Note: the PDK is modified. The flow below ran on ASAP7 with modified .lib files, in which the cells' delays, pin capacitances and power were randomly rescaled. The results are therefore not those of the original ASAP7. The other PDK files (.lef, .gds, wire RC) are unchanged.

<file path="config.mk">
export PLATFORM = asap7
export DESIGN_NAME = reg_file_ctrl_flat
export DESIGN_NICKNAME = d
export VERILOG_FILES = /design/src/rtl/ctrl_pkg.sv /design/src/rtl/reg_file_ctrl_if.sv /design/src/rtl/sel_dec.sv /design/src/rtl/reg_file_ctrl.sv /design/src/flat_wrapper.sv
export SDC_FILE = /design/constraint.sdc
export NUM_CORES = 1
export LEC_CHECK = 0
export ABC_AREA = 1
export BUFFER_PORTS_ARGS = -buffer_cell BUFx2_ASAP7_75t_R
export CAP_MARGIN = 20
export CORE_ASPECT_RATIO = 1.25
export CORE_MARGIN = 1.5
export CORE_UTILIZATION = 35
export CORNER = TC
export DETAILED_ROUTE_END_ITERATION = 8
export GPL_ROUTABILITY_DRIVEN = 1
export GPL_TIMING_DRIVEN = 0
export PLACE_DENSITY = 0.7
export REMOVE_ABC_BUFFERS = 1
export SYNTH_ARGS = -nofsm -noshare
export SYNTH_HDL_FRONTEND = slang
export SYNTH_SLANG_ARGS = --single-unit
export TC_NLDM_LIB_FILES = /design/modified/asap7sc7p5t_AO_RVT_TT_nldm_211120.lib /design/modified/asap7sc7p5t_INVBUF_RVT_TT_nldm_220122.lib /design/modified/asap7sc7p5t_OA_RVT_TT_nldm_211120.lib /design/modified/asap7sc7p5t_SIMPLE_RVT_TT_nldm_211120.lib /design/modified/asap7sc7p5t_SEQ_RVT_TT_nldm_220123.lib
</file>
<file path="constraint.sdc">
# times in ps, capacitances in fF
create_clock -name CLK -period 400 [get_ports CLK]
set_input_delay 40 -clock CLK [delete_from_list [all_inputs] [get_ports CLK]]
set_output_delay 40 -clock CLK [all_outputs]
set_load 0.5 [all_outputs]
</file>
<file path="src/rtl/ctrl_pkg.sv">
//==============================================================================
// Module  : ctrl_pkg
// Brief   : Shared opcodes, input-mux codes, field positions and FSM encoding
// Revision: 1.0 - initial release
//==============================================================================
`default_nettype none

package ctrl_pkg;

  localparam logic [1:0] OP_MOV = 2'b00;
  localparam logic [1:0] OP_LDI = 2'b01;
  localparam logic [1:0] OP_ALU = 2'b10;
  localparam logic [1:0] OP_CLR = 2'b11;

  localparam logic [1:0] MUX_FILE = 2'b00;
  localparam logic [1:0] MUX_IMM  = 2'b01;
  localparam logic [1:0] MUX_ALU  = 2'b10;

  // Read address 3 selects the file's constant source, and is not a writable register
  localparam logic [1:0] ADDR_CONST = 2'd3;

  localparam int OP_MSB  = 15;
  localparam int OP_LSB  = 14;
  localparam int DST_MSB = 13;
  localparam int DST_LSB = 12;
  localparam int SRC_MSB = 11;
  localparam int SRC_LSB = 10;
  localparam int FN_MSB  = 9;
  localparam int FN_LSB  = 8;
  localparam int IMM_MSB = 7;
  localparam int IMM_LSB = 0;

  typedef enum logic [2:0] {
    ST_IDLE = 3'd0,
    ST_RD_A = 3'd1,
    ST_RD_B = 3'd2,
    ST_EX   = 3'd3,
    ST_WB   = 3'd4,
    ST_ERR  = 3'd5
  } state_t;

endpackage

`default_nettype wire

</file>
<file path="src/rtl/reg_file_ctrl_if.sv">
//==============================================================================
// Module  : reg_file_ctrl_if
// Brief   : Instruction handshake and register-file/ALU control bundle
// Revision: 1.0 - initial release
//==============================================================================
`default_nettype none

interface reg_file_ctrl_if;
  logic [15:0] INSTR;
  logic        INSTR_VALID;
  logic        INSTR_READY;
  logic [2:0]  SEL;
  logic [1:0]  ADDR;
  logic [1:0]  IN_MUX;
  logic [7:0]  IMM_OUT;
  logic [1:0]  ALU_FN;
  logic        LD_A;
  logic        LD_B;
  logic        BUSY;
  logic        DONE;
  logic        ERR;

  modport master (
    output INSTR, INSTR_VALID,
    input  INSTR_READY, SEL, ADDR, IN_MUX, IMM_OUT, ALU_FN,
    input  LD_A, LD_B, BUSY, DONE, ERR
  );

  modport slave (
    input  INSTR, INSTR_VALID,
    output INSTR_READY, SEL, ADDR, IN_MUX, IMM_OUT, ALU_FN,
    output LD_A, LD_B, BUSY, DONE, ERR
  );
endinterface

`default_nettype wire

</file>
<file path="src/rtl/sel_dec.sv">
//==============================================================================
// Module  : sel_dec
// Brief   : Enabled 2-bit to one-hot register write select; code 3 gives none
// Revision: 1.0 - initial release
//==============================================================================
`default_nettype none

module sel_dec (
  input  wire logic       i_en,
  input  wire logic [1:0] i_code,
  output logic      [2:0] o_sel
);

  always_comb begin
    o_sel = 3'b000;
    if (i_en) begin
      case (i_code)
        2'd0:    o_sel = 3'b001;
        2'd1:    o_sel = 3'b010;
        2'd2:    o_sel = 3'b100;
        default: o_sel = 3'b000;
      endcase
    end
  end

endmodule

`default_nettype wire

</file>
<file path="src/rtl/reg_file_ctrl.sv">
//==============================================================================
// Module  : reg_file_ctrl
// Brief   : Micro-instruction sequencer for the 3-register file and ALU latches
// Revision: 1.0 - initial release
//==============================================================================
`default_nettype none

module reg_file_ctrl
  import ctrl_pkg::*;
(
  input wire logic      CLK,
  input wire logic      RST,
  reg_file_ctrl_if.slave bus
);

  state_t     r_state;
  state_t     w_state_nxt;
  logic [1:0] r_op;
  logic [1:0] r_dst;
  logic [1:0] r_src;
  logic [1:0] r_fn;
  logic [7:0] r_imm;
  logic [1:0] r_addr;
  logic [1:0] w_addr_nxt;
  logic       r_live;
  logic       w_ready;
  logic       w_accept;
  logic [1:0] w_in_op;
  logic [1:0] w_in_dst;
  logic [1:0] w_in_src;

  assign w_in_op  = bus.INSTR[OP_MSB:OP_LSB];
  assign w_in_dst = bus.INSTR[DST_MSB:DST_LSB];
  assign w_in_src = bus.INSTR[SRC_MSB:SRC_LSB];

  // r_live keeps READY low until the first edge after reset is released
  assign w_ready  = (r_state == ST_IDLE) && r_live;
  assign w_accept = bus.INSTR_VALID && w_ready;

  always_ff @(posedge CLK or posedge RST) begin
    if (RST) begin
      r_state <= ST_IDLE;
      r_live  <= 1'b0;
      r_addr  <= 2'd0;
      r_op    <= 2'd0;
      r_dst   <= 2'd0;
      r_src   <= 2'd0;
      r_fn    <= 2'd0;
      r_imm   <= 8'd0;
    end else begin
      r_state <= w_state_nxt;
      r_live  <= 1'b1;
      r_addr  <= w_addr_nxt;
      if (w_accept) begin
        r_op  <= w_in_op;
        r_dst <= w_in_dst;
        r_src <= w_in_src;
        r_fn  <= bus.INSTR[FN_MSB:FN_LSB];
        r_imm <= bus.INSTR[IMM_MSB:IMM_LSB];
      end
    end
  end

  // The read address is registered and only moves on entry to RD_A/RD_B,
  // so it stays put through EX and WB while the file is being written.
  always_comb begin
    w_state_nxt = r_state;
    w_addr_nxt  = r_addr;
    case (r_state)
      ST_IDLE: begin
        if (w_accept) begin
          if (w_in_dst == ADDR_CONST) begin
            w_state_nxt = ST_ERR;
          end else begin
            case (w_in_op)
              OP_LDI: w_state_nxt = ST_WB;
              OP_ALU: begin
                w_state_nxt = ST_RD_A;
                w_addr_nxt  = w_in_dst;
              end
              OP_CLR: begin
                w_state_nxt = ST_RD_B;
                w_addr_nxt  = ADDR_CONST;
              end
              default: begin
                w_state_nxt = ST_RD_B;
                w_addr_nxt  = w_in_src;
              end
            endcase
          end
        end
      end
      ST_RD_A: begin
        w_state_nxt = ST_RD_B;
        w_addr_nxt  = r_src;
      end
      ST_RD_B: w_state_nxt = (r_op == OP_ALU) ? ST_EX : ST_WB;
      ST_EX:   w_state_nxt = ST_WB;
      ST_WB:   w_state_nxt = ST_IDLE;
      ST_ERR:  w_state_nxt = ST_IDLE;
      default: w_state_nxt = ST_IDLE;
    endcase
  end

  always_comb begin
    bus.IN_MUX = MUX_FILE;
    if (r_state == ST_WB) begin
      case (r_op)
        OP_LDI:  bus.IN_MUX = MUX_IMM;
        OP_ALU:  bus.IN_MUX = MUX_ALU;
        default: bus.IN_MUX = MUX_FILE;
      endcase
    end
  end

  sel_dec u_sel_dec (
    .i_en   (r_state == ST_WB),
    .i_code (r_dst),
    .o_sel  (bus.SEL)
  );

  assign bus.INSTR_READY = w_ready;
  assign bus.BUSY        = (r_state != ST_IDLE);
  assign bus.ADDR        = r_addr;
  assign bus.IMM_OUT     = r_imm;
  assign bus.ALU_FN      = r_fn;
  assign bus.LD_A        = (r_state == ST_RD_B) && (r_op == OP_ALU);
  assign bus.LD_B        = (r_state == ST_EX);
  assign bus.DONE        = (r_state == ST_WB);
  assign bus.ERR         = (r_state == ST_ERR);

endmodule

`default_nettype wire

</file>
<file path="src/flat_wrapper.sv">
// flat-port wrapper written by rule: the top's interface ports become plain ports
module reg_file_ctrl_flat import ctrl_pkg::*;
  (CLK, RST, bus_INSTR, bus_INSTR_VALID, bus_INSTR_READY, bus_SEL, bus_ADDR, bus_IN_MUX, bus_IMM_OUT, bus_ALU_FN, bus_LD_A, bus_LD_B, bus_BUSY, bus_DONE, bus_ERR);
  reg_file_ctrl_if bus_i ();
  input wire logic CLK;
  input wire logic RST;
  input wire logic [$bits(bus_i.INSTR)-1:0] bus_INSTR;
  input wire logic [$bits(bus_i.INSTR_VALID)-1:0] bus_INSTR_VALID;
  output wire logic [$bits(bus_i.INSTR_READY)-1:0] bus_INSTR_READY;
  output wire logic [$bits(bus_i.SEL)-1:0] bus_SEL;
  output wire logic [$bits(bus_i.ADDR)-1:0] bus_ADDR;
  output wire logic [$bits(bus_i.IN_MUX)-1:0] bus_IN_MUX;
  output wire logic [$bits(bus_i.IMM_OUT)-1:0] bus_IMM_OUT;
  output wire logic [$bits(bus_i.ALU_FN)-1:0] bus_ALU_FN;
  output wire logic [$bits(bus_i.LD_A)-1:0] bus_LD_A;
  output wire logic [$bits(bus_i.LD_B)-1:0] bus_LD_B;
  output wire logic [$bits(bus_i.BUSY)-1:0] bus_BUSY;
  output wire logic [$bits(bus_i.DONE)-1:0] bus_DONE;
  output wire logic [$bits(bus_i.ERR)-1:0] bus_ERR;
  assign bus_i.INSTR = bus_INSTR;
  assign bus_i.INSTR_VALID = bus_INSTR_VALID;
  assign bus_INSTR_READY = bus_i.INSTR_READY;
  assign bus_SEL = bus_i.SEL;
  assign bus_ADDR = bus_i.ADDR;
  assign bus_IN_MUX = bus_i.IN_MUX;
  assign bus_IMM_OUT = bus_i.IMM_OUT;
  assign bus_ALU_FN = bus_i.ALU_FN;
  assign bus_LD_A = bus_i.LD_A;
  assign bus_LD_B = bus_i.LD_B;
  assign bus_BUSY = bus_i.BUSY;
  assign bus_DONE = bus_i.DONE;
  assign bus_ERR = bus_i.ERR;
  reg_file_ctrl u_core (.CLK(CLK), .RST(RST), .bus(bus_i));
endmodule
</file>
<file path="asap7_excerpts/config.mk">
# From asap7/config.mk (excerpt)
# A value set with ?= is a default, which the design's own settings replace.
export DONT_USE_CELLS          = *x1p*_ASAP7* *xp*_ASAP7*
export DONT_USE_CELLS          += SDF* ICG*
export IO_PLACER_H             ?= M4
export IO_PLACER_V             ?= M5
export PLACE_DENSITY ?= 0.60
export MIN_ROUTING_LAYER       ?= M2
export MIN_CLK_ROUTING_LAYER   ?= M4
export MAX_ROUTING_LAYER       ?= M7
</file>
<file path="asap7_excerpts/tech.lef">
# From asap7/lef/asap7_tech_1x_201209.lef (excerpt)
LAYER M1
  TYPE ROUTING ;
  DIRECTION VERTICAL ;
  PITCH 0.036 ;
  WIDTH 0.018 ;
END M1
LAYER M2
  TYPE ROUTING ;
  DIRECTION HORIZONTAL ;
  WIDTH 0.018 ;
  PITCH 0.045 0.036 ;
END M2
LAYER M3
  TYPE ROUTING ;
  DIRECTION VERTICAL ;
  PITCH 0.036 ;
  WIDTH 0.018 ;
END M3
LAYER M4
  TYPE ROUTING ;
  DIRECTION HORIZONTAL ;
  PITCH 0.048 ;
  WIDTH 0.024 ;
END M4
LAYER M5
  TYPE ROUTING ;
  DIRECTION VERTICAL ;
  PITCH 0.048 ;
  WIDTH 0.024 ;
END M5
LAYER M6
  TYPE ROUTING ;
  DIRECTION HORIZONTAL ;
  PITCH 0.064 ;
  WIDTH 0.032 ;
END M6
LAYER M7
  TYPE ROUTING ;
  DIRECTION VERTICAL ;
  PITCH 0.064 ;
  WIDTH 0.032 ;
  TYPE ROUTING ;
  DIRECTION VERTICAL ;
END M7
# From asap7/lef/asap7sc7p5t_28_R_1x_220121a.lef (excerpt)
SITE asap7sc7p5t
  CLASS CORE ;
  SIZE 0.054 BY 0.270 ;
END asap7sc7p5t
</file>
<file path="asap7_excerpts/setRC.tcl">
# From asap7/setRC.tcl (excerpt)
# kohm/um and fF/um, for estimates until the routed wires are extracted.
set_layer_rc -layer M2 -resistance 4.62311E-02 -capacitance 1.84542E-01
set_layer_rc -layer M3 -resistance 3.63251E-02 -capacitance 1.53955E-01
set_layer_rc -layer M4 -resistance 2.03083E-02 -capacitance 1.89434E-01
set_layer_rc -layer M5 -resistance 1.93005E-02 -capacitance 1.71593E-01
set_layer_rc -layer M6 -resistance 1.18619E-02 -capacitance 1.76146E-01
set_layer_rc -layer M7 -resistance 1.25311E-02 -capacitance 1.47030E-01
set_wire_rc -signal -resistance 3.23151E-02 -capacitance 1.73323E-01
set_wire_rc -clock -resistance 5.13971E-02 -capacitance 1.44549E-01
</file>
<file path="asap7_excerpts/modified/cells.lib">
/* modified .lib: these are not the original PDK's values */
/* Excerpt of the modified library that the flow read. Cells: for some kinds of gate, the type with
   the most total area after synthesis (run 1). It also covers part of the worst setup path after
   layout (run 1). Delay tables are given for some arcs of that path, cut to the rows and columns
   near its slews and loads. The other tables are samples, cut to their first index points. All
   files have the units and conditions of the first. Everything else is left out. */
/* /design/modified/asap7sc7p5t_AO_RVT_TT_nldm_211120.lib (modified) */
library (asap7sc7p5t_AO_RVT_TT_nldm_211120) {
  delay_model : table_lookup;
  capacitive_load_unit (1,ff);
  leakage_power_unit : "1pW";
  time_unit : "1ps";
  voltage_unit : "1V";
  nom_voltage : 0.7;
  lu_table_template (delay_template_7x7_x1) {
    variable_1 : input_net_transition;
    variable_2 : total_output_net_capacitance;
  }
  cell (AOI22x1_ASAP7_75t_R) {
    area : 0.1458;
    leakage_power () {
      value : 197.503;
    }
    pin (Y) {
      direction : output;
      function : "(!A1 * !B1) + (!A1 * !B2) + (!A2 * !B1) + (!A2 * !B2)";
      timing () {
        related_pin : "A1";
        timing_sense : negative_unate;
        timing_type : combinational;
        cell_rise (delay_template_7x7_x1) {
          index_1 ("5, 10");
          index_2 ("0.72, 1.44");
          values ( \
            "16.3193, 20.2683", \
            "18.4499, 22.3029" \
          );
        }
      }
    }
    pin (A1) {
      direction : input;
      capacitance : 1.53189;
    }
    pin (A2) {
      direction : input;
      capacitance : 1.72382;
    }
    pin (B1) {
      direction : input;
      capacitance : 1.39776;
    }
    pin (B2) {
      direction : input;
      capacitance : 1.60353;
    }
  }
}
/* /design/modified/asap7sc7p5t_INVBUF_RVT_TT_nldm_220122.lib (modified) */
library (asap7sc7p5t_INVBUF_RVT_TT_nldm_211120) {
  lu_table_template (delay_template_7x7_x1) {
    variable_1 : input_net_transition;
    variable_2 : total_output_net_capacitance;
  }
  cell (BUFx12f_ASAP7_75t_R) {
    area : 0.26244;
    leakage_power () {
      value : 1072.29;
    }
    pin (Y) {
      direction : output;
      function : "A";
    }
    pin (A) {
      direction : input;
      capacitance : 2.41317;
    }
  }
  cell (BUFx3_ASAP7_75t_R) {
    area : 0.08748;
    pin (Y) {
      direction : output;
      function : "A";
      timing () {
        related_pin : "A";
        timing_sense : positive_unate;
        timing_type : combinational;
        cell_rise (delay_template_7x7_x1) {
          index_1 ("10, 20, 40, 80, 160");
          index_2 ("1.44, 2.88, 5.76");
          values ( \
            "27.2017, 31.0099, 37.7177", \
            "32.4349, 36.2053, 42.868", \
            "40.7471, 44.6297, 51.4039", \
            "51.9664, 56.0604, 62.8974", \
            "66.6924, 71.2684, 78.4891" \
          );
        }
      }
    }
    pin (A) {
      direction : input;
      capacitance : 0.648478;
    }
  }
  cell (BUFx6f_ASAP7_75t_R) {
    area : 0.1458;
    pin (Y) {
      direction : output;
      function : "A";
      timing () {
        related_pin : "A";
        timing_sense : positive_unate;
        timing_type : combinational;
        cell_rise (delay_template_7x7_x1) {
          index_1 ("20, 40");
          index_2 ("2.88, 5.76");
          values ( \
            "31.3635, 35.1902", \
            "39.2894, 43.2332" \
          );
        }
      }
    }
    pin (A) {
      direction : input;
      capacitance : 1.23896;
    }
  }
  cell (INVx1_ASAP7_75t_R) {
    area : 0.04374;
    leakage_power () {
      value : 52.6936;
    }
    pin (Y) {
      direction : output;
      function : "!A";
      timing () {
        related_pin : "A";
        timing_sense : negative_unate;
        timing_type : combinational;
        cell_rise (delay_template_7x7_x1) {
          index_1 ("20, 40, 80");
          index_2 ("1.44, 2.88");
          values ( \
            "25.4986, 35.3449", \
            "34.5667, 47.1543", \
            "46.9659, 64.697" \
          );
        }
      }
    }
    pin (A) {
      direction : input;
      capacitance : 0.923693;
    }
  }
}
/* /design/modified/asap7sc7p5t_OA_RVT_TT_nldm_211120.lib (modified) */
library (asap7sc7p5t_OA_RVT_TT_nldm_211120) {
  lu_table_template (delay_template_7x7_x1) {
    variable_1 : input_net_transition;
    variable_2 : total_output_net_capacitance;
  }
  power_lut_template (power_template_7x7_x1) {
    variable_1 : input_transition_time;
    variable_2 : total_output_net_capacitance;
  }
  cell (OAI21x1_ASAP7_75t_R) {
    area : 0.11664;
    leakage_power () {
      value : 245.149;
    }
    pin (Y) {
      direction : output;
      function : "(!A1 * !A2) + (!B)";
      timing () {
        related_pin : "A1";
        timing_sense : negative_unate;
        timing_type : combinational;
        cell_rise (delay_template_7x7_x1) {
          index_1 ("5, 10, 20");
          index_2 ("0.72, 1.44, 2.88");
          values ( \
            "13.741, 17.5313, 25.0535", \
            "15.7586, 19.5869, 27.1566", \
            "19.9436, 23.9706, 31.5666" \
          );
        }
      }
      internal_power () {
        related_pin : "B";
        when : "(!A1 * A2)";
        rise_power (power_template_7x7_x1) {
          index_1 ("5, 10, 20");
          index_2 ("0.72, 1.44, 2.88");
          values ( \
            "0.42842, 0.433022, 0.440415", \
            "0.415941, 0.424275, 0.427304", \
            "0.410518, 0.412954, 0.422561" \
          );
        }
      }
    }
    pin (A1) {
      direction : input;
      capacitance : 1.44612;
    }
    pin (A2) {
      direction : input;
      capacitance : 1.23825;
    }
    pin (B) {
      direction : input;
      capacitance : 1.6259;
    }
  }
}
/* /design/modified/asap7sc7p5t_SIMPLE_RVT_TT_nldm_211120.lib (modified) */
library (asap7sc7p5t_SIMPLE_RVT_TT_nldm_211120) {
  lu_table_template (delay_template_7x7_x1) {
    variable_1 : input_net_transition;
    variable_2 : total_output_net_capacitance;
  }
  power_lut_template (power_template_7x7_x1) {
    variable_1 : input_transition_time;
    variable_2 : total_output_net_capacitance;
  }
  cell (AND3x1_ASAP7_75t_R) {
    area : 0.08748;
    leakage_power () {
      value : 104.79;
    }
    pin (Y) {
      direction : output;
      function : "(A * B * C)";
      timing () {
        related_pin : "B";
        timing_sense : positive_unate;
        timing_type : combinational;
        cell_rise (delay_template_7x7_x1) {
          index_1 ("10, 20");
          index_2 ("0.72, 1.44");
          values ( \
            "34.7041, 40.0884", \
            "37.9611, 43.3146" \
          );
        }
      }
    }
    pin (A) {
      direction : input;
      capacitance : 0.855145;
    }
    pin (B) {
      direction : input;
      capacitance : 0.801872;
    }
    pin (C) {
      direction : input;
      capacitance : 0.80082;
    }
  }
  cell (NAND2x2_ASAP7_75t_R) {
    area : 0.1458;
    leakage_power () {
      value : 235.388;
    }
    pin (Y) {
      direction : output;
      function : "(!A) + (!B)";
      timing () {
        related_pin : "A";
        timing_sense : negative_unate;
        timing_type : combinational;
        cell_rise (delay_template_7x7_x1) {
          index_1 ("5, 10");
          index_2 ("1.44, 2.88, 5.76");
          values ( \
            "14.8435, 19.2155, 27.4457", \
            "17.2822, 21.5945, 30.0816" \
          );
        }
      }
      internal_power () {
        related_pin : "B";
        rise_power (power_template_7x7_x1) {
          index_1 ("5, 10, 20");
          index_2 ("1.44, 2.88, 5.76");
          values ( \
            "0.633269, 0.657566, 0.683102", \
            "0.608068, 0.630592, 0.649778", \
            "0.581856, 0.597608, 0.618415" \
          );
        }
      }
    }
    pin (A) {
      direction : input;
      capacitance : 2.07581;
    }
    pin (B) {
      direction : input;
      capacitance : 2.20268;
    }
  }
  cell (NOR2x1_ASAP7_75t_R) {
    area : 0.08748;
    leakage_power () {
      value : 150.996;
    }
    pin (Y) {
      direction : output;
      function : "(!A * !B)";
      timing () {
        related_pin : "A";
        timing_sense : negative_unate;
        timing_type : combinational;
        cell_rise (delay_template_7x7_x1) {
          index_1 ("5, 10, 20");
          index_2 ("0.72, 1.44");
          values ( \
            "12.06, 15.7057", \
            "14.0138, 17.6883", \
            "17.1159, 21.2047" \
          );
        }
      }
    }
    pin (A) {
      direction : input;
      capacitance : 1.28174;
    }
    pin (B) {
      direction : input;
      capacitance : 1.30199;
    }
  }
  cell (OR3x1_ASAP7_75t_R) {
    area : 0.08748;
    leakage_power () {
      value : 151.143;
    }
    pin (Y) {
      direction : output;
      function : "(A) + (B) + (C)";
      timing () {
        related_pin : "A";
        timing_sense : positive_unate;
        timing_type : combinational;
        cell_rise (delay_template_7x7_x1) {
          index_1 ("5, 10, 20");
          index_2 ("0.72, 1.44");
          values ( \
            "18.0944, 22.2564", \
            "20.3733, 24.5275", \
            "24.2833, 28.4475" \
          );
        }
      }
    }
    pin (A) {
      direction : input;
      capacitance : 0.597424;
    }
    pin (B) {
      direction : input;
      capacitance : 0.558593;
    }
    pin (C) {
      direction : input;
      capacitance : 0.558881;
    }
  }
  cell (TIEHIx1_ASAP7_75t_R) {
    area : 0.04374;
    leakage_power () {
      value : 1.02589;
    }
    pin (H) {
      direction : output;
      function : "1";
    }
  }
}
/* /design/modified/asap7sc7p5t_SEQ_RVT_TT_nldm_220123.lib (modified) */
library (asap7sc7p5t_SEQ_RVT_TT_nldm_220123) {
  lu_table_template (delay_template_7x7) {
    variable_1 : input_net_transition;
    variable_2 : total_output_net_capacitance;
  }
  power_lut_template (passive_power_template_7x1) {
    variable_1 : input_transition_time;
  }
  cell (DFFASRHQNx1_ASAP7_75t_R) {
    area : 0.37908;
    leakage_power () {
      value : 418.405;
    }
    pin (QN) {
      direction : output;
      function : "IQN";
      timing () {
        related_pin : "CLK";
        timing_sense : non_unate;
        timing_type : rising_edge;
        cell_fall (delay_template_7x7) {
          index_1 ("20, 40, 80");
          index_2 ("2.88, 5.76");
          values ( \
            "114.967, 136.323", \
            "123.979, 145.341", \
            "137.05, 158.418" \
          );
        }
      }
    }
    pin (CLK) {
      direction : input;
      capacitance : 0.45827;
      internal_power () {
        when : "(!D * !RESETN * !SETN * !QN)";
        rise_power (passive_power_template_7x1) {
          index_1 ("5, 10, 20");
          values ( \
            "0.333767, 0.330135, 0.324035" \
          );
        }
      }
    }
    pin (D) {
      direction : input;
      capacitance : 0.556062;
    }
    pin (RESETN) {
      direction : input;
      capacitance : 0.732392;
    }
    pin (SETN) {
      direction : input;
      capacitance : 1.06866;
    }
    ff (IQN,IQNN) {
      clear : "!SETN";
      clocked_on : "CLK";
      next_state : "!D";
      preset : "!RESETN";
    }
  }
}
</file>
Results with the modified .lib:
### Cells and area after synthesis (run 1), for the excerpt's cell types

Instances and area
* DFFASRHQNx1: count 22, area 8.340 um^2
* OAI21x1: count 25, area 2.916 um^2
* NAND2x2: count 11, area 1.604 um^2
* INVx1: count 28, area 1.225 um^2
* NOR2x1: count 10, area 0.875 um^2
* AND3x1: count 9, area 0.787 um^2
* BUFx12f: count 2, area 0.525 um^2
* AOI22x1: count 2, area 0.292 um^2
* BUFx6f: count 1, area 0.146 um^2
* OR3x1: count 1, area 0.087 um^2
* TIEHIx1: count 1, area 0.044 um^2
* other types (10): count 25, area 2.347 um^2
* total: count 137, area 19.187 um^2

### Slew, load and delay along the final worst setup path (run 1)

Loads are pin plus wire capacitance. Wire resistance can move a delay away from a plain table lookup.

* path type: flip-flop to output port
* launch clock arrival: 78.6 ps

Arc by arc
* DFFASRHQNx1: pins CLK->QN, edges rise->fall, input wire delay 0.0 ps, input slew 59.6 ps, fanout 3, load 3.84 fF, arc delay 137.3 ps
* INVx1: pins A->Y, edges fall->rise, input wire delay 0.4 ps, input slew 72.8 ps, fanout 2, load 2.30 fF, arc delay 54.7 ps
* BUFx3: pins A->Y, edges rise->rise, input wire delay 0.1 ps, input slew 64.6 ps, fanout 2, load 2.30 fF, arc delay 49.9 ps
* BUFx6f: pins A->Y, edges rise->rise, input wire delay 0.4 ps, input slew 20.7 ps, fanout 1, load 1.19 fF, arc delay 29.4 ps
* AND3x1: pins B->Y, edges rise->rise, input wire delay 0.2 ps, input slew 10.2 ps, fanout 1, load 0.68 fF, arc delay 34.5 ps
* BUFx3: pins A->Y, edges rise->rise, input wire delay 0.0 ps, input slew 18.0 ps, fanout 1, load 0.65 fF, arc delay 29.3 ps

* data arrival time: 414.8 ps
* data required time: 360.0 ps
* path slack: -54.8 ps

Results with the modified .lib:
==> results of run 1 <==
==> registers in the layout (all words and copies together), names as in the netlist <==
signal and cells:
u_core.r_op 2, u_core.r_dst 2, u_core.r_live 1, u_core.bus.ALU_FN 2, u_core.r_state 3, u_core.bus.ADDR 2
u_core.bus.IMM_OUT 8, u_core.r_src 2
==> worst max-delay path: stages (launching register included) <==
cell and delay [ps]:
DFFASRHQNx1 137, INVx1 55, BUFx3 50, BUFx6f 29
AND3x1 34, BUFx3 29
==> worst paths after layout <==
kind                                           start               endpoint  slack, ps  depth (start not counted)
worst max-delay path               u_core.r_state[2]                bus_ERR        -55                          5
min in group asynchronous                        RST   u_core.bus.ALU_FN[0]         11                          4
max in group asynchronous                        RST      u_core.r_state[1]        290                          5
worst max register to register     u_core.r_state[2]   u_core.bus.ALU_FN[1]        -22                          7
worst min-delay path                    bus_INSTR[0]  u_core.bus.IMM_OUT[0]          8                          4
worst min register to register  u_core.bus.ALU_FN[1]   u_core.bus.ALU_FN[1]         92                          1
==> cells in the final DEF (no fill, tap or decap) <==
cell type	instances
AND2x4	1
AOI22x1	2
OA211x2	1
INVx2	1
NOR2x2	2
OR3x1	1
BUFx2	53
INVx3	2
BUFx6f	11
OAI21x1	25
NAND2x1	11
DFFASRHQNx1	22
NOR2x1	9
AOI21x1	2
NAND2x2	12
AND2x2	1
INVx1	28
BUFx12f	6
BUFx10	1
BUFx3	20
TIEHIx1	23
AND3x1	7
OA21x2	3
AND3x4	2
==> synthesized netlist by cell type <==
library cell   n
AND2x2         2
AND3x1         9
AOI21x1        2
AOI22x1        2
BUFx12f        2
BUFx2          1
BUFx4f         1
BUFx6f         1
DFFASRHQNx1   22
INVx1         28
INVx2          1
INVx3          1
NAND2x1       12
NAND2x2       11
NOR2x1        10
NOR2x2         1
OA211x2        1
OA21x2         3
OAI21x1       25
OR3x1          1
TIEHIx1        1
==> per-stage QoR <==
stage	std cells	util (%)	hold slack, ps	power (mW)	setup TNS, ps
floorplan	154	-	47.6	0.308	-4383
global placement	255	45.0	83.6	0.365	-5089
detailed placement	261	46.7	83.8	0.368	-1239
CTS	300	56.1	6.54	0.483	-695
global route	306	57.2	3.70	0.514	-795
finish	306	57.2	7.64	0.496	-568
==> logic make-up after synthesis <==
family / share of synthesized area [%]
DFF: 43.5
buffers and inverters: 11.6
other: 0.228
and+or+nand+nor: 24.6
AOI/OAI and AO/OA: 20.1
==> where the power goes <==
group	total, mW	leakage (nW)	switching, mW	internal, mW
Combinational	0.299	30.1	0.120	0.179
Sequential	0.165	5.42	0.0339	0.131
Clock	0.0319	0.294	0.0201	0.0118
Total	0.496	35.8	0.174	0.321
==> routing by layer <==
layer  global-route usage [%]  up-vias
M1                          -      615
M2                       8.77      795
M3                       10.3       53
M4                       2.28       22
M5                       1.69        0
M6                          0        0
M7                          0        -
==> repair_timing <==
action                                  in CTS  in global routing
pin swaps                                    7                  5
endpoints found under the setup margin      29                 30
endpoints found under the hold margin       16                  7
setup buffers                               19                  4
resized for setup                           33                  3
hold buffers                                16                  2
==> final cells by class <==
type | instances | area share (%)
Multi-Input combinational cell | 79 | 29.5
Clock inverter | 1 | 0.143
Tie cell | 23 | 3.30
Inverter | 30 | 4.54
Timing Repair Buffer | 88 | 28.8
Sequential cell | 22 | 27.3
Clock buffer | 3 | 0.717
Tap cell | 60 | 5.73
==> metrics.txt, run 1 <==
M4 routed WL 32 um; CTS tree built; DP HPWL 284 um; ANT nets after route 0; Layout area overhead 59.0%; first-pass GRT wire length 662 um; # DRC 0; final non-filler cell area 30.5 um2; DR WL M3 about 200 um; Worst Path Arrival about 410 ps; Register Area 8.34 um2; unrepaired setup endpoints after global routing yes; CP Capture Type output port; drt first-iter violations 47; die height 11.3 um; clk_skew 6.37 ps; Worst-path clk slew 61 ps; Clock Sinks 22; pwr dens 16200 nW/um2; Area contributors post-synth DFFASRHQNx1 43%, OAI21x1 15%, NAND2x2 8.4%; part of the Yosys area used for sequential elements a little over two fifths; leak pwr around 36 nW; worst slack at placement -138 ps; Worst Setup Start Kind flop; failing checks negative setup slack; CTS max path bufs 2; # diodes 0; H-tree Lvls 1; die area approximately 110 um2; IO buf count 41; maxcap violations 0; placer congestion estimate 0.497; Tcrit/Tclk final 114%; CP required 360 ps; Final nets 266; vias in the first global route between 1500 and 2000; Final Hold Vio Count 0; filler cell count 278; Cells after Synth 137; Hold Crit Class in -> reg; Crit Path Max Fanout 3; Final Routed Wirelength 385 um; Period minus WS final between 400 and 500 ps; post-synth top area cell DFFASRHQNx1; number of synthesized register bits 22; via count 1485; multi-input logic area 9.00 um2; worst-margin pin slew a little under 90 ps; Vias/cell a little under 5; drt first pass iters 4; grt ovf 0; fmax 2.20 GHz; pin count of the biggest net entering global routing 23; setup violators final 18; Max Used Layer M5; GRT Util Overall 4.76%; Post-Syn Area 19.2 um2; status finished with violations; initial core utilization approximately 36%; peak supply drop 3060 uV; clock root buffer BUFx2; Ports 42; Placement Cell Area 24.9 um2; worst setup margin -54.8 ps; type of the worst setup path reg -> out; wire per inst 1.26 um; Worst-Skew Late Latency 79 ps; Max-slew headroom between 70% and 80%; Pins Over Slew Limit 0; synth warn 1; Cell variety after synth 21; die width 9.62 um; core area 53.4 um2; Core Rows 30; Num CTS Buffers 3; post-synth top area share around 43%; Synth Area per Inst 0.140 um2; fraction of layout cells with a size suffix above 1 a little under half; M2 Routed Length 137 um
Note: power is estimated with default switching activity, not from simulation.
==> run 2: changes to the inputs <==
CELL_PAD_IN_SITES_DETAIL_PLACEMENT = 1   (was unset)
CELL_PAD_IN_SITES_GLOBAL_PLACEMENT = 2   (was unset)
CORE_UTILIZATION = 30   (was 35)
PLACE_DENSITY = 0.86   (was 0.7)
Results with the modified .lib:
==> metrics.txt, run 2 (synthesized netlist as in run 1, its figures left out) <==
Tcrit/Tclk final 111% (was 114%); Worst path max stage delay 116 ps (was 137 ps); drt first pass iters 2 (was 4); worst hold slack 6.43 ps (was 7.64 ps); # DRC 0 (unchanged); Period minus WS final 443 ps (was 455 ps); # diodes 0 (unchanged); H-tree Lvls 1 (unchanged); Crit Path Max Fanout 3 (unchanged); setup violators final 26 (was 18); failing checks negative setup slack (unchanged); M4 routed WL 30 um (was 32 um); grt ovf 0 (unchanged); Worst-Skew Late Latency 80 ps (was 79 ps); vias in the first global route 1578 (was 1533); via count 1513 (was 1485); DP HPWL 321 um (was 284 um); Ports 42 (unchanged); CP dominant cell by count BUFx6f (was BUFx3); Max-slew headroom 64.7% (was 72.3%); commonest non-fill, non-tap cells in the layout 51 x BUFx2, 28 x INVx1, 25 x OAI21x1 (was 53 x BUFx2, 28 x INVx1, 25 x OAI21x1); Max Used Layer M5 (unchanged); die height 11.9 um (was 11.3 um); wire per inst 1.41 um (was 1.26 um); maxcap violations 0 (unchanged); CP Depth 6 (was 5); max reg flops 8 (unchanged); Num CTS Buffers 3 (unchanged); pin count of the biggest net entering global routing 13 (was 23); unrepaired setup endpoints after global routing yes (unchanged); Pins Over Slew Limit 0 (unchanged); Cell Chain, Critical Path BUFx3 > NAND2x2 > NOR2x2 > BUFx6f > AND2x4 > BUFx6f (was INVx1 > BUFx3 > BUFx6f > AND3x1 > BUFx3); Worst Path Arrival 403 ps (was 415 ps); first-pass GRT wire length 714 um (was 662 um); type of the worst setup path reg -> out (unchanged); CTS tree built (unchanged); CTS max path bufs 2 (unchanged); final core occ 50.2% (was 57.2%); peak supply drop 2280 uV (was 3060 uV); pwr dens 16600 nW/um2 (was 16200 nW/um2); worst slack at placement -162 ps (was -138 ps); IO buf count 41 (unchanged); clk_skew 6.98 ps (was 6.37 ps); fraction of layout cells with a size suffix above 1 47.4% (was 47.2%); core area 61.6 um2 (was 53.4 um2); Final Routed Wirelength 437 um (was 385 um); Layout area overhead 61.1% (was 59.0%); slowest stage cell on the critical path DFFASRHQNx1 (unchanged); leak pwr 36.3 nW (was 35.8 nW); die width 10.2 um (was 9.62 um); Core Rows 32 (was 30); Hold Crit Class in -> reg (unchanged); CP Capture Type output port (unchanged); Final nets 267 (was 266); worst setup margin -43.0 ps (was -54.8 ps); worst-margin pin slew 113 ps (was 88.6 ps); ANT nets after route 0 (unchanged); Vias/cell 4.86 (was 4.85); GRT Util Overall 4.66% (was 4.76%); DR WL M3 232 um (was 198 um); placer congestion estimate 0.510 (was 0.497); Worst Reg-to-Reg Cells 8 (was 7); Clock Sinks 22 (unchanged); Worst-path clk slew 63 ps (was 61 ps); WP buf/inv 3 (was 4); most common cell after layout, fill and taps aside BUFx2 (unchanged); Final Hold Vio Count 0 (unchanged); initial core utilization 31.2% (was 36.0%); hold depth 4 (unchanged); drt first-iter violations 22 (was 47); largest delay contributor family on the critical path buffers and inverters (unchanged); fmax 2.26 GHz (was 2.20 GHz); Worst Setup Start Kind flop (unchanged); die area 121 um2 (was 109 um2); CP required 360 ps (about the same); status finished with violations (unchanged); M2 Routed Length 151 um (was 137 um); clock root buffer BUFx2 (unchanged)
run 2: layer usage:
layer  track usage [%]  vias to the layer above
M7                   0                        -
M6                   0                        0
M5                1.85                        0
M4                1.84                       25
M3                10.5                       65
M2                8.30                      806
M1                   -                      617
run 2: worst paths after layout:
path,startpoint,endpoint,slack (ps)
worst max-delay path,u_core.r_state[2],bus_INSTR_READY,-43
worst min-delay path,bus_INSTR[0],u_core.bus.IMM_OUT[0],6
worst max register to register,u_core.r_state[2],u_core.bus.ALU_FN[0],-36
worst min register to register,u_core.bus.IMM_OUT[6],u_core.bus.IMM_OUT[6],93
max in group asynchronous,RST,u_core.r_op[0],272
min in group asynchronous,RST,u_core.bus.IMM_OUT[5],23
run 2: layout make-up:
type | count | area, um2
repair buffers | 89 | 9.01
inverters | 30 | 1.43
clock inverters | 1 | 0.0437
flip-flops and latches | 22 | 8.34
well taps | 64 | 1.87
multi-input cells | 79 | 9.00
clock buffers | 3 | 0.219
fillers | 440 | 30.7
tie cells | 23 | 1.01
run 2: report_power, final:
| part | internal, mW | total [mW] | switching (mW) |
|---|---|---|---|
| registers | 0.131 | 0.164 | 0.0330 |
| logic | 0.191 | 0.318 | 0.127 |
| clock network | 0.0118 | 0.0323 | 0.0205 |
run 2: worst min-delay path: stages:
cell and delay, ps:
BUFx2 24, BUFx2 33, NAND2x2 19, OAI21x1 11
run 2: through the flow:
stage	std cells	setup TNS, ps	power [mW]	instance area (um2)
after CTS	308	-649	0.500	30.4
after global routing	311	-1244	0.533	30.9
after floorplan	154	-4383	0.308	19.3
final	311	-807	0.514	30.9
after global placement	259	-5153	0.367	24.1
after detailed placement	267	-1557	0.370	25.3
run 2: repair_timing:
item | in CTS | in global routing
endpoints found under the setup margin | 29 | 30
pin swaps | 7 | 5
endpoints found under the hold margin | 21 | 0
setup buffers | 21 | 5
hold buffers | 18 | 0
gates resized for setup | 38 | 8
==> run 3: changes to the inputs <==
PLACE_DENSITY = unset   (was 0.86)
PLACE_DENSITY_LB_ADDON = 0.1   (was unset)
Results with the modified .lib:
==> metrics.txt, run 3 (synthesized netlist as in run 1, its figures left out) <==
Hold Crit Class in -> reg (unchanged); leak pwr 36.3 nW (about the same); die height 11.9 um (unchanged); CP Depth 6 (unchanged); CP endpoint bus_INSTR_READY (unchanged); fmax 2.28 GHz (was 2.26 GHz); clk_skew 6.70 ps (was 6.98 ps); core area 61.6 um2 (unchanged); CP dominant cell by count BUFx6f (unchanged); Worst-path clk slew 57 ps (was 63 ps); Final nets 265 (was 267); Worst Setup Start Kind flop (unchanged); CP Capture Type output port (unchanged); peak supply drop 2430 uV (was 2280 uV); Worst-Skew Late Latency 78 ps (was 80 ps); Pins Over Slew Limit 0 (unchanged); worst slack at placement -210 ps (was -162 ps); fraction of layout cells with a size suffix above 1 47.5% (was 47.4%); GRT Util Overall 4.72% (was 4.66%); failing checks negative setup slack (unchanged); CP required 360 ps (about the same); maxcap violations 0 (unchanged); M4 routed WL 19 um (was 30 um); worst hold slack 7.71 ps (was 6.43 ps); largest delay contributor family on the critical path buffers and inverters (unchanged); CP startpoint u_core.r_state[2] (unchanged); CTS max path bufs 2 (unchanged); clock root buffer BUFx2 (unchanged); Num CTS Buffers 3 (unchanged); H-tree Lvls 1 (unchanged); Tcrit/Tclk final 110% (was 111%); DP HPWL 351 um (was 321 um); die width 10.2 um (unchanged); wire per inst 1.48 um (was 1.41 um); unrepaired setup endpoints after global routing yes (unchanged); Crit Path Max Fanout 3 (unchanged); via count 1511 (was 1513); worst-margin pin slew 106 ps (was 113 ps); drt first-iter violations 6 (was 22); FF-to-FF End u_core.bus.ADDR[1] (was u_core.bus.ALU_FN[0]); worst setup margin -38.2 ps (was -43.0 ps); Clock Sinks 22 (unchanged); ANT nets after route 0 (unchanged); max reg flops 8 (unchanged); placer congestion estimate 0.500 (was 0.510); M2 Routed Length 153 um (was 151 um); R2R Setup Slk -30 ps (was -36 ps); final core occ 50.0% (was 50.2%); initial core utilization 31.2% (unchanged); pwr dens 16400 nW/um2 (was 16600 nW/um2); setup violators final 20 (was 26); # diodes 0 (unchanged); most common cell after layout, fill and taps aside BUFx2 (unchanged); WP buf/inv 3 (unchanged); Worst path max stage delay 115 ps (was 116 ps); Max-slew headroom 66.8% (was 64.7%); pin count of the biggest net entering global routing 12 (was 13); drt first pass iters 2 (unchanged); commonest non-fill, non-tap cells in the layout 50 x BUFx2, 27 x INVx1, 25 x OAI21x1 (was 51 x BUFx2, 28 x INVx1, 25 x OAI21x1); Core Rows 32 (unchanged); Vias/cell 4.91 (was 4.86); DR WL M3 253 um (was 232 um); Cell Chain, Critical Path BUFx3 > NAND2x2 > NOR2x2 > BUFx6f > AND2x4 > BUFx6f (unchanged); Final Hold Vio Count 0 (unchanged); Worst Path Arrival 398 ps (was 403 ps); Ports 42 (unchanged); CTS tree built (unchanged); Final Routed Wirelength 457 um (was 437 um); grt ovf 0 (unchanged); first-pass GRT wire length 724 um (was 714 um); IO buf count 41 (unchanged); FF-to-FF Start u_core.r_state[2] (unchanged); vias in the first global route 1613 (was 1578); status finished with violations (unchanged); die area 121 um2 (unchanged); type of the worst setup path reg -> out (unchanged); slowest stage cell on the critical path DFFASRHQNx1 (unchanged); # DRC 0 (unchanged); Layout area overhead 60.5% (was 61.1%); Period minus WS final 438 ps (was 443 ps); Worst Reg-to-Reg Cells 9 (was 8)
run 3: through the flow:
stage / power [mW] / setup TNS, ps / area [um2] / instances
2_1_floorplan: 0.308 / -4383 / 19.3 / 154
4_1_cts: 0.483 / -419 / 29.6 / 304
5_1_grt: 0.522 / -749 / 30.8 / 308
3_5_place_dp: 0.370 / -1878 / 25.1 / 266
6_report: 0.504 / -463 / 30.8 / 308
3_3_place_gp: 0.366 / -5081 / 24.1 / 259
run 3: worst reg2reg max path, stage delays in order, from the launching register on:
cell and delay (ps):
DFFASRHQNx1 115, BUFx3 48, NAND2x2 28, NOR2x2 27
BUFx6f 43, BUFx3 35, BUFx4f 31, OAI21x1 20
NAND2x1 36, OAI21x1 25
run 3: what timing repair did:
| item | in CTS | in global routing |
|---|---|---|
| hold buffers | 17 | 0 |
| pin swaps | 5 | 6 |
| gates cloned | 0 | 2 |
| resized for setup | 32 | 16 |
| hold endpoints to repair | 20 | 0 |
| endpoints found under the setup margin | 29 | 28 |
| setup buffers | 20 | 2 |
run 3: final cells by class:
type / count / area, um2
repair buffers: 87 / 8.88
fillers: 438 / 30.8
well taps: 64 / 1.87
clock buffers: 3 / 0.219
multi-input cells: 79 / 9.05
flip-flops and latches: 22 / 8.34
tie cells: 23 / 1.01
inverters: 30 / 1.43
run 3: metal layers:
layer	vias up	GRT usage, %	part of all wire (%)
M6	0	0	0
M4	27	1.26	4.2
M1	612	-	-
M3	52	11.3	55
M5	0	1.96	6.6
M7	-	0	0
M2	820	8.21	33
run 3: how the worst min path moves through the flow:
| stage | to | slack (ps) | start | cells past startpoint |
|---|---|---|---|---|
| finish | u_core.r_op[1] | 8 | bus_INSTR[15] | 3 |
| CTS | u_core.r_op[1] | 6 | bus_INSTR[15] | 3 |
| global placement | u_core.bus.IMM_OUT[1] | 84 | bus_INSTR[1] | 3 |
| detailed placement | u_core.bus.IMM_OUT[0] | 64 | RST | 2 |
| floorplan | u_core.bus.ALU_FN[0] | 48 | bus_INSTR[8] | 2 |
| global route | u_core.r_op[1] | 5 | bus_INSTR[15] | 3 |
run 3: where the power goes:
group / internal (mW) / switching (mW)
sequential: 0.131 / 0.0329
combinational: 0.183 / 0.127
clock: 0.0114 / 0.0186
